**config.mk**
```make
export PLATFORM = ihp-sg13g2
export DESIGN_NAME = ror_sched
export DESIGN_NICKNAME = d
export VERILOG_FILES = /design/src/rtl/ror_sched_pkg.sv /design/src/rtl/ror.sv /design/src/rtl/ror_sched_arb2.sv /design/src/rtl/ror_sched.sv
export SDC_FILE = /design/constraint.sdc
export NUM_CORES = 1
export LEC_CHECK = 0
export CORE_AREA = 24 24 87 90
export CTS_CLUSTER_DIAMETER = 60
export CTS_CLUSTER_SIZE = 7
export DETAILED_ROUTE_END_ITERATION = 10
export DIE_AREA = 0 0 111 114
export DONT_BUFFER_PORTS = 1
export HOLD_SLACK_MARGIN = 0.15
export PLACE_DENSITY = 0.6
export SLEW_MARGIN = 0
export SYNTH_ARGS = -nofsm -noshare
export SYNTH_HDL_FRONTEND = slang
export SYNTH_SLANG_ARGS = --single-unit
```
**constraint.sdc**
```tcl
create_clock -name clk -period 1.8 [get_ports clk]
set_input_delay 0.09 -clock clk [delete_from_list [all_inputs] [get_ports clk]]
set_output_delay 0.09 -clock clk [all_outputs]
set_load 0.03 [all_outputs]
```
**src/rtl/ror_sched_pkg.sv**
```systemverilog
// rtl/ror_sched_pkg.sv - shared FSM states and rotator pass encodings for ror_sched
package ror_sched_pkg;

    typedef enum logic [1:0] {
        ST_IDLE = 2'd0,
        ST_RUN  = 2'd1,
        ST_DONE = 2'd2
    } state_t;

    localparam logic [1:0] CTRL_NONE = 2'b00;
    localparam logic [1:0] CTRL_R1   = 2'b01;
    localparam logic [1:0] CTRL_R2   = 2'b10;
    localparam logic [1:0] CTRL_R3   = 2'b11;

    localparam int MAX_PASS = 3;

endpackage

```
**src/rtl/ror.sv**
```systemverilog
// rtl/ror.sv - combinational N-bit rotate-right by 0..3 selected by ctrl, pass-through when disabled
module ror #(
    parameter int N = 4
) (
    input  logic [N-1:0] bits,
    input  logic [1:0]   ctrl,
    input  logic         en,
    output logic [N-1:0] rot
);

    logic [2*N-1:0] dbl;

    always_comb begin
        dbl = {bits, bits} >> ctrl;
        rot = en ? dbl[N-1:0] : bits;
    end

endmodule

```
**src/rtl/ror_sched_arb2.sv**
```systemverilog
// rtl/ror_sched_arb2.sv - 2-way round-robin arbiter, pointer moves to the winner on grant
module ror_sched_arb2 (
    input  logic       clk,
    input  logic       rst,
    input  logic [1:0] req_i,
    input  logic       en_i,
    output logic [1:0] grant_o,
    output logic       grant_id_o
);

    logic ptr_q;

    // On a tie the requester that did not win last time goes first.
    always_comb begin
        if (req_i[0] && req_i[1]) begin
            grant_id_o = ~ptr_q;
        end else begin
            grant_id_o = req_i[1];
        end
        grant_o = 2'b00;
        if (en_i) begin
            grant_o = grant_id_o ? {req_i[1], 1'b0} : {1'b0, req_i[0]};
        end
    end

    always_ff @(posedge clk or posedge rst) begin
        if (rst) begin
            ptr_q <= 1'b1;
        end else if (|grant_o) begin
            ptr_q <= grant_id_o;
        end
    end

endmodule

```
**src/rtl/ror_sched.sv**
```systemverilog
// rtl/ror_sched.sv - round-robin scheduler sequencing rotate requests through one shared ror
// Optional single-pass mode: ROR_SCHED_FAST_EN
module ror_sched
    import ror_sched_pkg::*;
#(
    parameter int N     = 4,
    parameter int AMT_W = 4
) (
    input  logic             clk,
    input  logic             rst,
    input  logic             req0_valid,
    output logic             req0_ready,
    input  logic [N-1:0]     req0_data,
    input  logic [AMT_W-1:0] req0_amt,
    input  logic             req1_valid,
    output logic             req1_ready,
    input  logic [N-1:0]     req1_data,
    input  logic [AMT_W-1:0] req1_amt,
    output logic             rsp_valid,
    input  logic             rsp_ready,
    output logic [N-1:0]     rsp_data,
    output logic             rsp_id
);

    state_t           state_q;
    logic [N-1:0]     work_q;
    logic [AMT_W-1:0] rem_q;
    logic             id_q;
    logic             rsp_valid_q;

    logic [1:0]       grant;
    logic             grant_id;
    logic [N-1:0]     acc_data;
    logic [AMT_W-1:0] acc_amt;
    logic [1:0]       pass_ctrl;
    logic [AMT_W-1:0] rem_d;
    logic [N-1:0]     work_d;

    ror_sched_arb2 u_arb (
        .clk        (clk),
        .rst        (rst),
        .req_i      ({req1_valid, req0_valid}),
        .en_i       (state_q == ST_IDLE),
        .grant_o    (grant),
        .grant_id_o (grant_id)
    );

    ror #(.N(N)) u_ror (
        .bits (work_q),
        .ctrl (pass_ctrl),
        .en   (state_q == ST_RUN),
        .rot  (work_d)
    );

    assign req0_ready = grant[0];
    assign req1_ready = grant[1];
    assign rsp_valid  = rsp_valid_q;
    assign rsp_data   = work_q;
    assign rsp_id     = id_q;

    always_comb begin
        acc_data = grant_id ? req1_data : req0_data;
`ifdef ROR_SCHED_FAST_EN
        acc_amt  = AMT_W'(grant_id ? req1_amt[1:0] : req0_amt[1:0]);
`else
        acc_amt  = grant_id ? req1_amt : req0_amt;
`endif
        pass_ctrl = (rem_q >= AMT_W'(MAX_PASS)) ? CTRL_R3 : rem_q[1:0];
        rem_d     = rem_q - AMT_W'(pass_ctrl);
    end

    // A zero amount still takes one pass (ctrl 00) so latency is never below one cycle.
    always_ff @(posedge clk or posedge rst) begin
        if (rst) begin
            state_q     <= ST_IDLE;
            work_q      <= '0;
            rem_q       <= '0;
            id_q        <= 1'b0;
            rsp_valid_q <= 1'b0;
        end else begin
            case (state_q)
                ST_IDLE: begin
                    if (|grant) begin
                        work_q  <= acc_data;
                        rem_q   <= acc_amt;
                        id_q    <= grant_id;
                        state_q <= ST_RUN;
                    end
                end
                ST_RUN: begin
                    work_q <= work_d;
                    rem_q  <= rem_d;
                    if (rem_d == '0) begin
                        state_q     <= ST_DONE;
                        rsp_valid_q <= 1'b1;
                    end
                end
                ST_DONE: begin
                    if (rsp_ready) begin
                        rsp_valid_q <= 1'b0;
                        state_q     <= ST_IDLE;
                    end
                end
                default: begin
                    state_q     <= ST_IDLE;
                    rsp_valid_q <= 1'b0;
                end
            endcase
        end
    end

endmodule

```
; ---- Yosys cells after proc, flatten, opt, wreduce, memory -nomap -nowiden
; Cells that the tools add are included.
[op_classes]
addsub = 1
order_cmp = 1
n_eq_ne = 5
n_shift = 1
muxes = 17
bitwise_logic = 2
n_reduce_logical = 9
[op_table]
columns = cell, n
row1 = $mux W4, 4
row2 = $pmux W4 S2, 2
row3 = $mux W2, 6
row4 = $shr A8 B2 Y4, 1
row5 = $ne A2 B2 Y1 const B, 3
row6 = $pmux W2 S3, 1
row7 = $reduce_and A3 Y1, 2
row8 = $ge A4 B2 Y1 const B, 1
row9 = $logic_not A4 Y1, 1
row10 = $reduce_and A2 Y1, 2
row11 = $sub A4 B2 Y4, 1
row12 = $mux W1, 3
row13 = $pmux W1 S3, 1
row14 = $eq A2 B1 Y1 const B, 1
row15 = $eq A2 B2 Y1 const B, 1
row16 = $logic_not A2 Y1, 1
row17 = $not A1 Y1, 2
row18 = $reduce_bool A2 Y1, 1
row19 = $reduce_or A2 Y1, 1
row20 = $logic_and A1 B1 Y1, 1
[word_totals]
regBits = 13
input_bits = 21
output_inout_bits = 8
word_cells = 42

; ---- Longest topological paths before layout
; Gate-level depths: netlist (run 1).
[logic_depth]
word_depth = 7
mapped_depth = 6
ltp_nobuf = 4

; ---- Modules after synthesis
; From an unflattened synthesis (run 1), not the netlist that was laid out.
[hier_totals]
cells_unflattened = 110
area_unflattened_um2 = 1609.1
[by_module_without_submodules]
columns = mod, n_inst, cells_each, area_per_inst_um2, seq_area_each_um2
row1 = ror_sched, 1, 76, 1228.2, 587.9
row2 = ror, 1, 24, 253.9, 0.0
row3 = ror_sched_arb2, 1, 10, 127.0, 49.0

; ---- Least setup slack after synthesis (run 1)
; No wires, ideal clock.
[synth_timing]
path_kind = flip-flop to flip-flop
startpoint = register work_q[0], in the netlist rsp_data[0]
endpoint = register work_q[0], in the netlist rsp_data[0]
setup_time_ns = 0.119
arrival_ns = 0.691
required_time_ns = 1.681
path_slack_ns = 0.990
path_stages_with_launch = 5
path_buffers = 0
period_less_slack_ns = 0.810
path_cell_list = dfrbpq_1 > mux2_1 > nor4_2 > or4_1 > nand3_1
[synth_between]
elab_chain_len = 2
[synth_lines]
columns = item, line
row1 = from (decl), ror_sched.sv:26  ; logic [N-1:0] work_q;
row2 = from (signal assigned), ror_sched.sv:84  ; work_q <= acc_data;
row3 = from (signal assigned), ror_sched.sv:91  ; work_q <= work_d;
row4 = $shr A8 B2 Y4, ror.sv:14  ; dbl = {bits, bits} >> ctrl;
row5 = $pmux W4 S2, ror_sched.sv:81  ; case (state_q)
; Every way passes these cells.
; A chain may end at the register's enable or synchronous reset.

; ---- Worst setup path in the final report (run 1)
[layout_timing]
startpoint = input req1_valid
endpoint = register work_q[2], in the netlist rsp_data[2]
[layout_between]
elab_chain_len = 7
elab_cells_between_ends = 10
classes_between = eq/ne: 1 / mux: 6 / reduce/logical: 3
[layout_lines]
columns = item, line
row1 = from (decl), ror_sched.sv:15  ; input logic req1_valid,
row2 = $logic_and A1 B1 Y1, ror_sched_arb2.sv:15  ; if (req_i[0] && req_i[1]) begin
row3 = $mux W1 *, ror_sched_arb2.sv:15
row4 = $mux W2 *, ror_sched_arb2.sv:22  ; grant_o = grant_id_o ? {req_i[1], 1'b0} : {1'b0, req_i[0]};
row5 = $mux W2 *, ror_sched_arb2.sv:21  ; if (en_i) begin
row6 = named net req0_ready, ror_sched.sv:12  ; output logic req0_ready,
row7 = $reduce_or A2 Y1 *, ror_sched.sv:83  ; if (|grant) begin
row8 = $ne A2 B2 Y1 (no source line) *, --
row9 = $reduce_and A2 Y1 (no source line) *, --
; Mark *: on every way through the listed nets, which the timed path passes. The rest lies on a longest branch. The select of a mux whose other input is x is not followed.

==> out/results.txt, run 1 <==
static leakage -> 126.8 nW
drt pass-1 iters -> 4
Critical Path RT -> 1.86 ns
final hold vios -> 0
Crit. Startpoint -> req1_valid
Die Width -> 111 um
Max Cap Viol -> 0
Tap Count -> 0
clk slew on worst S/H paths -> 0.08 ns
Mapped Nets -> 136
total wire length -> 3.858 mm
Tcrit/Tclk final -> 0.7656
GRT Total Usage -> 0.04380
gpl congestion -> 0.5684
Setup crit start kind -> input pin
Post-synth top flop -> dfrbpq_1
Slew Viols, Final -> 0
Ant. Diodes -> 0
final setup fails -> 0
final net count -> 158
CTS Root Cell -> buf_2
core area -> 3803 sq um
Std-Cell Rows -> 16
Design Power -> 1.473 mW
Ports -> 29
DP Wirelength -> 2.955 mm
actual slew at the worst max-slew pin -> 0.2489 ns
initial DRC count -> 59
top fanout value on the critical path -> 6
post-synthesis instance area -> 1751 sq um
Yosys cell types -> 30
Die Y -> 114 um
H-tree Lvls -> 1
crit path kind -> input pin to flop
Synth warnings -> 1
Worst EP arrival -> 1.44 ns
# clock sinks -> 13
Vias -> 900
post-place setup slack -> 0.8552 ns
CTS buffer count -> 3
drt drc -> 0
Port Buf Inserts -> 0
reg2reg start -> state_q[1]
register area share after synthesis -> 0.3638
Yosys top cell area share -> 0.3638
Yosys top cell by area -> dfrbpq_1
Fin Setup TNS -> 0 ns
Final Cell Area -> 1923 sq um
first-pass GRT wire length -> 6.141 mm
most frequent cells after synthesis -> dfrbpq_1, o21ai_1, a21oi_1, nor2_1
vias in the first global route -> 911
post-layout minimum cycle time -> 1.378 ns
Skew-Pair Late Insertion Delay -> 0.17 ns
max-fanout violation count -> 0
WHS -> 0.1541 ns
Hold Startpoint -> req0_amt[2]
CP Capture Type -> flop
Die ar. -> 12650 sq um
FMAX -> 725.6 MHz
area growth from synthesis to layout -> 9.844%
instance area after placement -> 1613 sq um
initial cell density of the core -> 0.4604
Max Root-Sink Buffers -> 2
Synth area leaders -> dfrbpq_1, o21ai_1, buf_16, a21oi_1, a22oi_1
Finished Layout Cells -> 136
Syn Area/Cell -> 15.23 sq um
Post-CTS Setup Bufs -> 0
placed insts -> 115
synthesized flop and latch total -> 13
Mapped Cells -> 115
RSZ-0062 raised after global routing -> no
share of layout cells above drive strength 1 -> 0.08088
Via density -> 6.618
IR drop worst, VDD -> 6.655 mV
post-route worst setup slack -> 0.4219 ns
total congestion overflow -> 0
most frequent cell after synthesis -> dfrbpq_1
final core occ -> 0.5057
WL/cell -> 28.37 um
Detail Route Antenna Nets -> 0
pin count of the biggest net entering global routing -> 9
min-delay worst type -> input pin to flop
antenna violations before repair -> 0
post-route clock skew -> 0.0005193 ns
worst rel slew slack -> 0.9007
CTS tree -> built
outcome -> completed
Pwr Density -> 765.6 nW/um^2
==> report_power, final <==
group | internal (mW) | switching, mW
Clock | 0.0353 | 0.0606
Combinational | 0.296 | 0.329
Sequential | 0.586 | 0.166
==> flip-flops by register name (all words and copies together), names as in the netlist <==
register,cells
u_arb.ptr_q,1
rsp_valid,1
rsp_data,4
state_q,2
rsp_id,1
rem_q,4
==> worst paths after layout <==
check | end | slack, ns | cells past startpoint
worst max register to register | rsp_data[2] | 0.44 | 5
max in group asynchronous | u_arb.ptr_q | 1.29 | 2
min in group asynchronous | rsp_data[1] | 0.22 | 1
worst min register to register | u_arb.ptr_q | 0.35 | 2
worst min-delay path | rem_q[2] | 0.15 | 3
worst max-delay path | rsp_data[2] | 0.42 | 6
==> metal layers <==
| metal | routed length [um] | track usage |
|---|---|---|
| Metal5 | 0 | 0 |
| Metal4 | 91 | 0 |
| Metal3 | 1661 | 0.06536 |
| Metal2 | 2105 | 0.1169 |
==> logic make-up after synthesis <==
logic type      after synthesis  synth area share
buf+inv                      12            0.1244
simple gates                 59            0.3317
flops                        13            0.3638
mux                           1           0.01036
compound gates               30            0.1698
==> cells in the final DEF, fill, tap and decap left out, drive strengths merged <==
cell         Yosys  final
a21o             2      2
a21oi            9      9
a221oi           1      1
a22oi            7      7
and2             3      3
and3             2      2
buf              8     11
dfrbpq          13     13
dlygate4sd3      0     17
inv              4      5
mux2             1      1
nand2            8      8
nand2b           7      7
nand3            5      5
nand3b           3      3
nand4            3      3
nor2            11     11
nor2b            4      4
nor3             3      3
nor4             4      4
o21ai           11     11
or2              5      5
or4              1      1
==> timing repair <==
item                                   CTS  global route
hold buffers                            17             0
endpoints found under the hold margin   12             0
gates resized for setup                  0             0
==> area by class of cell <==
| class | instances | area (sq um) |
|---|---|---|
| fillers | 231 | 1880 |
| clock buffers | 3 | 27.22 |
| multi-input cells | 90 | 896.3 |
| inverters | 4 | 21.77 |
| flip-flops and latches | 13 | 636.9 |
| clock inverters | 1 | 5.443 |
| repair buffers | 25 | 335.7 |
==> critical path: stages <==
cell,delay (ns)
dlygate4sd3_1,0.42
nand2_2,0.07
and3_1,0.28
a22oi_1,0.13
dlygate4sd3_1,0.41
nand3_1,0.04
No activity file was read; power rests on OpenSTA's default activity.
==> run 2: changes to the inputs <==
--- a/config.mk
+++ b/config.mk
@@ -12,7 +12,7 @@
 export DIE_AREA = 0 0 111 114
 export DONT_BUFFER_PORTS = 1
 export HOLD_SLACK_MARGIN = 0.15
-export PLACE_DENSITY = 0.6
+export PLACE_DENSITY = 0.62
 export SLEW_MARGIN = 0
 export SYNTH_ARGS = -nofsm -noshare
 export SYNTH_HDL_FRONTEND = slang
==> constraint.sdc (replaced) <==
create_clock -name clk -period 1.2 [get_ports clk]
set_input_delay 0.06 -clock clk [delete_from_list [all_inputs] [get_ports clk]]
set_output_delay 0.06 -clock clk [all_outputs]
set_load 0.03 [all_outputs]
==> run 2 against run 1 <==
Global-route usage down 0.058 points; worst setup slack worse by 0.35 ns; clock skew about the same; largest cell class unchanged; first-iteration DRC count down 5.1%; flip-flop and latch count unchanged; total power up 51%; critical path depth down 2.
==> out/results.txt, run 2 (synthesized netlist as in run 1, its figures left out) <==
Fin Setup TNS -> 0 ns
Critical Path Max Stage Delay -> 0.37 ns
max-fanout violation count -> 0
total wire length -> 3.784 mm
Ant. Diodes -> 0
Setup crit start kind -> flop
# clock sinks -> 13
post-layout minimum cycle time -> 1.127 ns
DP Wirelength -> 2.858 mm
pin count of the biggest net entering global routing -> 9
Post-CTS Setup Bufs -> 0
WL/cell -> 26.46 um
total congestion overflow -> 0
Max Cap Viol -> 0
CP Capture Type -> flop
slowest cell on the critical path -> dlygate4sd3_1
CTS tree -> built
static leakage -> 125.7 nW
Die Y -> 114 um
Max Root-Sink Buffers -> 2
clk slew on worst S/H paths -> 0.07 ns
Vias -> 946
core area -> 3803 sq um
Detail Route Antenna Nets -> 0
final net count -> 165
IR drop worst, VDD -> 6.147 mV
Pwr Density -> 1116 nW/um^2
cell count of the worst hold path -> 3
vias in the first global route -> 955
outcome -> completed
Logic pwr share -> 0.435
commonest non-fill, non-tap cell in the layout -> dlygate4sd3_1
Critical Path RT -> 1.27 ns
Die Width -> 111 um
Via density -> 6.615
cell breakdown of the critical path -> nor2_2 > and3_1 > nor2_1 > dlygate4sd3_1
Tap Count -> 0
share of layout cells above drive strength 1 -> 0.08392
final hold vios -> 0
internal power -> 1.396 mW
gpl congestion -> 0.5157
WHS -> 0.1568 ns
Min-Delay Endpoint -> state_q[0]
initial DRC count -> 56
drt drc -> 0
first-pass GRT wire length -> 5.940 mm
post-route clock skew -> 0.0006729 ns
area growth from synthesis to layout -> 14.20%
Reg-to-Reg End -> rsp_id
initial cell density of the core -> 0.4604
reg2reg start -> state_q[0]
reg2reg path depth -> 4
Ports -> 29
GRT Total Usage -> 0.04322
Std-Cell Rows -> 16
clock power share -> 0.062
min-delay worst type -> input pin to flop
reg2reg setup slack -> 0.07 ns
CTS buffer count -> 3
Sw Share -> 0.3744
RSZ-0062 raised after global routing -> no
FMAX -> 887.2 MHz
Skew-Pair Late Insertion Delay -> 0.17 ns
Port Buf Inserts -> 0
drt pass-1 iters -> 4
worst rel slew slack -> 0.9059
Slew Viols, Final -> 0
CTS Root Cell -> buf_2
top fanout value on the critical path -> 6
Tcrit/Tclk final -> 0.9393
Design Power -> 2.231 mW
actual slew at the worst max-slew pin -> 0.2359 ns
final setup fails -> 0
Worst EP arrival -> 1.19 ns
antenna violations before repair -> 0
Hold Startpoint -> req1_valid
H-tree Lvls -> 1
Psw -> 835.1 uW
sequential power share -> 0.503
most frequent cells in the layout -> dlygate4sd3_1, buf_1, dfrbpq_1, o21ai_1
Die ar. -> 12650 sq um
crit path kind -> flop to flop
## run 2: worst max-delay path by stage
| stage | from | end | slack [ns] | cells past startpoint |
|---|---|---|---|---|
| 5_1_grt | u_arb.ptr_q | rem_q[3] | 0.01 | 5 |
| 4_1_cts | req0_valid | rem_q[0] | 0.05 | 6 |
| 2_1_floorplan | rsp_data[0] | rsp_data[0] | 0.39 | 4 |
| 3_3_place_gp | rem_q[0] | rem_q[2] | 0.28 | 5 |
| 6_report | state_q[0] | rsp_id | 0.07 | 4 |
| 3_5_place_dp | rem_q[0] | rem_q[2] | 0.27 | 5 |
## run 2: what timing repair did
item                                    CTS  global route
endpoints found under the hold margin    12             0
hold buffers                             20             0
gates resized for setup                   0             3
endpoints found under the setup margin    0             2
## run 2: critical path, delay by kind of cell, from the launching register on
| kind | cells | cell delay (ns) |
|---|---|---|
| buf+inv | 1 | 0.37 |
| flops | 1 | 0.24 |
| simple gates | 3 | 0.40 |
## run 2: layout make-up
| type | count | area (sq um) |
|---|---|---|
| fill | 212 | 1804 |
| multi-input combinational | 90 | 896.3 |
| sequential | 13 | 638.7 |
| timing repair buffer | 32 | 410.1 |
| clock buffer | 3 | 27.22 |
| inverter | 4 | 21.77 |
| clock inverter | 1 | 5.443 |
## run 2: metal layers
metal | wire length (um) | vias to the layer above | share of wire | GRT usage
Metal5 | 0 | - | 0 | 0
Metal4 | 108 | 0 | 0.029 | 0
Metal3 | 1697 | 26 | 0.45 | 0.06820
Metal2 | 1979 | 448 | 0.52 | 0.1103
Metal1 | - | 472 | - | -
## run 2: metrics by stage
stage          instances    util  area [sq um]  setup slack [ns]
5_1_grt              143  0.5258          1999           0.01134
4_1_cts              143  0.5262          2001           0.04575
3_5_place_dp         119  0.4318          1642            0.2711
3_3_place_gp         119  0.4318          1642            0.2833
2_1_floorplan        115       -          1751            0.3897
6_report             143  0.5258          1999           0.07286
## run 2: power groups by stage
stage                     Clock [mW]  Combinational [mW]  Sequential [mW]
final                          0.139               0.970             1.12
after global routing           0.157                1.07             1.15
after CTS                      0.143               0.957             1.12
after detailed placement           0               0.865             1.13
after global placement             0               0.851             1.13
after floorplan                    0               0.879             1.09
==> run 3: changes to the inputs <==
--- a/config.mk
+++ b/config.mk
@@ -5,15 +5,16 @@
 export SDC_FILE = /design/constraint.sdc
 export NUM_CORES = 1
 export LEC_CHECK = 0
+export BUFFER_PORTS_ARGS = -buffer_cell sg13g2_buf_2
 export CORE_AREA = 24 24 87 90
 export CTS_CLUSTER_DIAMETER = 60
 export CTS_CLUSTER_SIZE = 7
 export DETAILED_ROUTE_END_ITERATION = 10
 export DIE_AREA = 0 0 111 114
-export DONT_BUFFER_PORTS = 1
 export HOLD_SLACK_MARGIN = 0.15
-export PLACE_DENSITY = 0.62
+export PLACE_DENSITY = 0.67
 export SLEW_MARGIN = 0
 export SYNTH_ARGS = -nofsm -noshare
 export SYNTH_HDL_FRONTEND = slang
+export SYNTH_HIERARCHICAL = 1
 export SYNTH_SLANG_ARGS = --single-unit
==> run 3 against run 2 <==
Total power up 7.5%; core utilization up 1.8 points; synthesized area down 8.1%; synthesized cell count down 4.3%; sequential power down 8%; worst hold slack better by 0.032 ns; global-route usage down 0.19 points; maximum frequency up 1.3%; cell area up 3.4%; register-to-register slack about the same.
==> out/results.txt, run 3 <==
outcome -> completed
Tap Count -> 0
Mapped Cells -> 110
Die Width -> 111 um
WL/cell -> 22.78 um
crit path kind -> flop to flop
RSZ-0062 raised after global routing -> yes
initial DRC count -> 55
top fanout value on the critical path -> 4
Detail Route Antenna Nets -> 0
total wire length -> 3.577 mm
Slew Viols, Final -> 0
antenna violations before repair -> 0
WL Metal4 -> 16 um
Yosys top cell by area -> dfrbpq_1
commonest non-fill, non-tap cell in the layout -> buf_2
area growth from synthesis to layout -> 28.41%
Skew-Pair Late Insertion Delay -> 0.18 ns
Max Cap Viol -> 0
initial cell density of the core -> 0.4232
CP Capture Type -> flop
post-route clock skew -> 0.008086 ns
most frequent cells in the layout -> buf_2, o21ai_1, buf_1, a21oi_1
DP Wirelength -> 2.919 mm
final hold vios -> 0
Ports -> 29
Mapped Nets -> 131
Post-synth top flop -> dfrbpq_1
final net count -> 179
routed length on Metal2 -> 1.920 mm
core area -> 3803 sq um
post-route worst setup slack -> 0.08742 ns
# clock sinks -> 13
Ant. Diodes -> 0
static leakage -> 118.8 nW
Setup crit start kind -> flop
Std-Cell Rows -> 16
Via density -> 5.847
number of fillers in the final layout -> 232
post-place setup slack -> 0.04528 ns
Synth warnings -> 5
CTS tree -> built
most frequent cells after synthesis -> o21ai_1, dfrbpq_1, a21oi_1, nand2_1
max-fanout violation count -> 0
pin count of the biggest net entering global routing -> 9
final setup fails -> 0
clock power share -> 0.060
Die ar. -> 12650 sq um
most frequent cell after synthesis -> o21ai_1
drt drc -> 0
min-delay worst type -> input pin to flop
Critical Path RT -> 1.26 ns
CTS buffer count -> 3
Yosys top cell area share -> 0.3958
register area share after synthesis -> 0.3958
CTS Root Cell -> buf_2
Synth area leaders -> dfrbpq_1, o21ai_1, a21oi_1, a21o_1, a22oi_1
total congestion overflow -> 0
share of layout cells above drive strength 1 -> 0.3121
synthesized flop and latch total -> 13
IR drop worst, VDD -> 9.377 mV
Design Power -> 2.399 mW
first-pass GRT wire length -> 5.817 mm
actual slew at the worst max-slew pin -> 0.2506 ns
sequential cell area -> 645.9 sq um
vias in the first global route -> 956
post-layout minimum cycle time -> 1.113 ns
FMAX -> 898.8 MHz
Logic pwr share -> 0.509
Vias -> 918
Port Buf Inserts -> 28
Sw Share -> 0.3696
Tcrit/Tclk final -> 0.9272
Psw -> 886.5 uW
GRT Total Usage -> 0.04133
worst rel slew slack -> 0.9000
gpl congestion -> 0.5162
sequential power share -> 0.431
footprint of the multi-input gates -> 890.9 sq um
H-tree Lvls -> 1
internal power -> 1.512 mW
Die Y -> 114 um
Yosys cell types -> 24
clk slew on worst S/H paths -> 0.08 ns
Pwr Density -> 1161 nW/um^2
WHS -> 0.1888 ns
post-synthesis instance area -> 1609 sq um
Worst EP arrival -> 1.18 ns
Syn Area/Cell -> 14.63 sq um
Metal3 routed WL -> 1.640 mm
final core occ -> 0.5434
Max Root-Sink Buffers -> 2
drt pass-1 iters -> 4
-- run 3: metrics by stage --
stage | std cells | TNS [ns] | area [sq um]
finish | 157 | 0 | 2067
global route | 157 | -0.005915 | 2067
CTS | 154 | 0 | 2018
detailed placement | 144 | 0 | 1887
global placement | 144 | 0 | 1887
floorplan | 110 | 0 | 1615
-- run 3: final timing paths --
path	startpoint	end	slack (ns)	cells past startpoint
worst min-delay path	req1_amt[2]	rem_q[2]	0.19	4
max in group asynchronous	rst	rsp_valid	0.33	4
min in group asynchronous	rst	u_arb/ptr_q	0.44	3
worst max-delay path	rem_q[3]	rsp_data[3]	0.09	9
worst min register to register	rem_q[0]	rem_q[0]	0.31	2
worst max register to register	rem_q[3]	rsp_data[3]	0.09	9
-- run 3: worst max-delay path: stages, from the launching register on --
cell	delay, ns
dfrbpq_2	0.21
nor2_2	0.09
nand2_2	0.09
buf_2	0.11
mux2_1	0.14
a22oi_1	0.06
o21ai_1	0.05
nand2_1	0.07
a22oi_1	0.09
a21o_1	0.09
-- run 3: what timing repair did --
action,in CTS,in global routing
setup buffers,0,3
gates resized for setup,0,11
hold endpoints to repair,5,0
hold buffers,6,0
endpoints found under the setup margin,0,6
-- run 3: layout make-up --
type | instances | area share
Inverter | 8 | 0.02195
Clock buffer | 3 | 0.01317
Timing Repair Buffer | 47 | 0.2186
Clock inverter | 1 | 0.002634
Sequential cell | 13 | 0.3126
Multi-Input combinational cell | 85 | 0.4311
-- run 3: power by group through the flow --
stage	Clock (mW)	Combinational, mW	Sequential, mW
CTS	0.149	1.16	1.02
global placement	0	1.11	1.03
detailed placement	0	1.12	1.03
floorplan	0	0.807	1.08
global route	0.170	1.35	1.06
finish	0.144	1.22	1.03
-- run 3: cells by family (layout without fill, tap and decap cells) --
group | after synthesis | after routing | synth area share
AO/OA/AOI/OAI | 43 | 43 | 0.2727
buffers and inverters | 12 | 59 | 0.06314
flip-flops | 13 | 13 | 0.3958
multiplexers | 5 | 5 | 0.05751
AND/OR/NAND/NOR | 37 | 37 | 0.2109
-- run 3: layer usage --
metal,vias to the layer above,share of wire,track usage
Metal3,7,0.46,0.06735
Metal1,493,-,-
Metal4,0,0.0045,0
Metal5,-,0,0
Metal2,418,0.54,0.1026
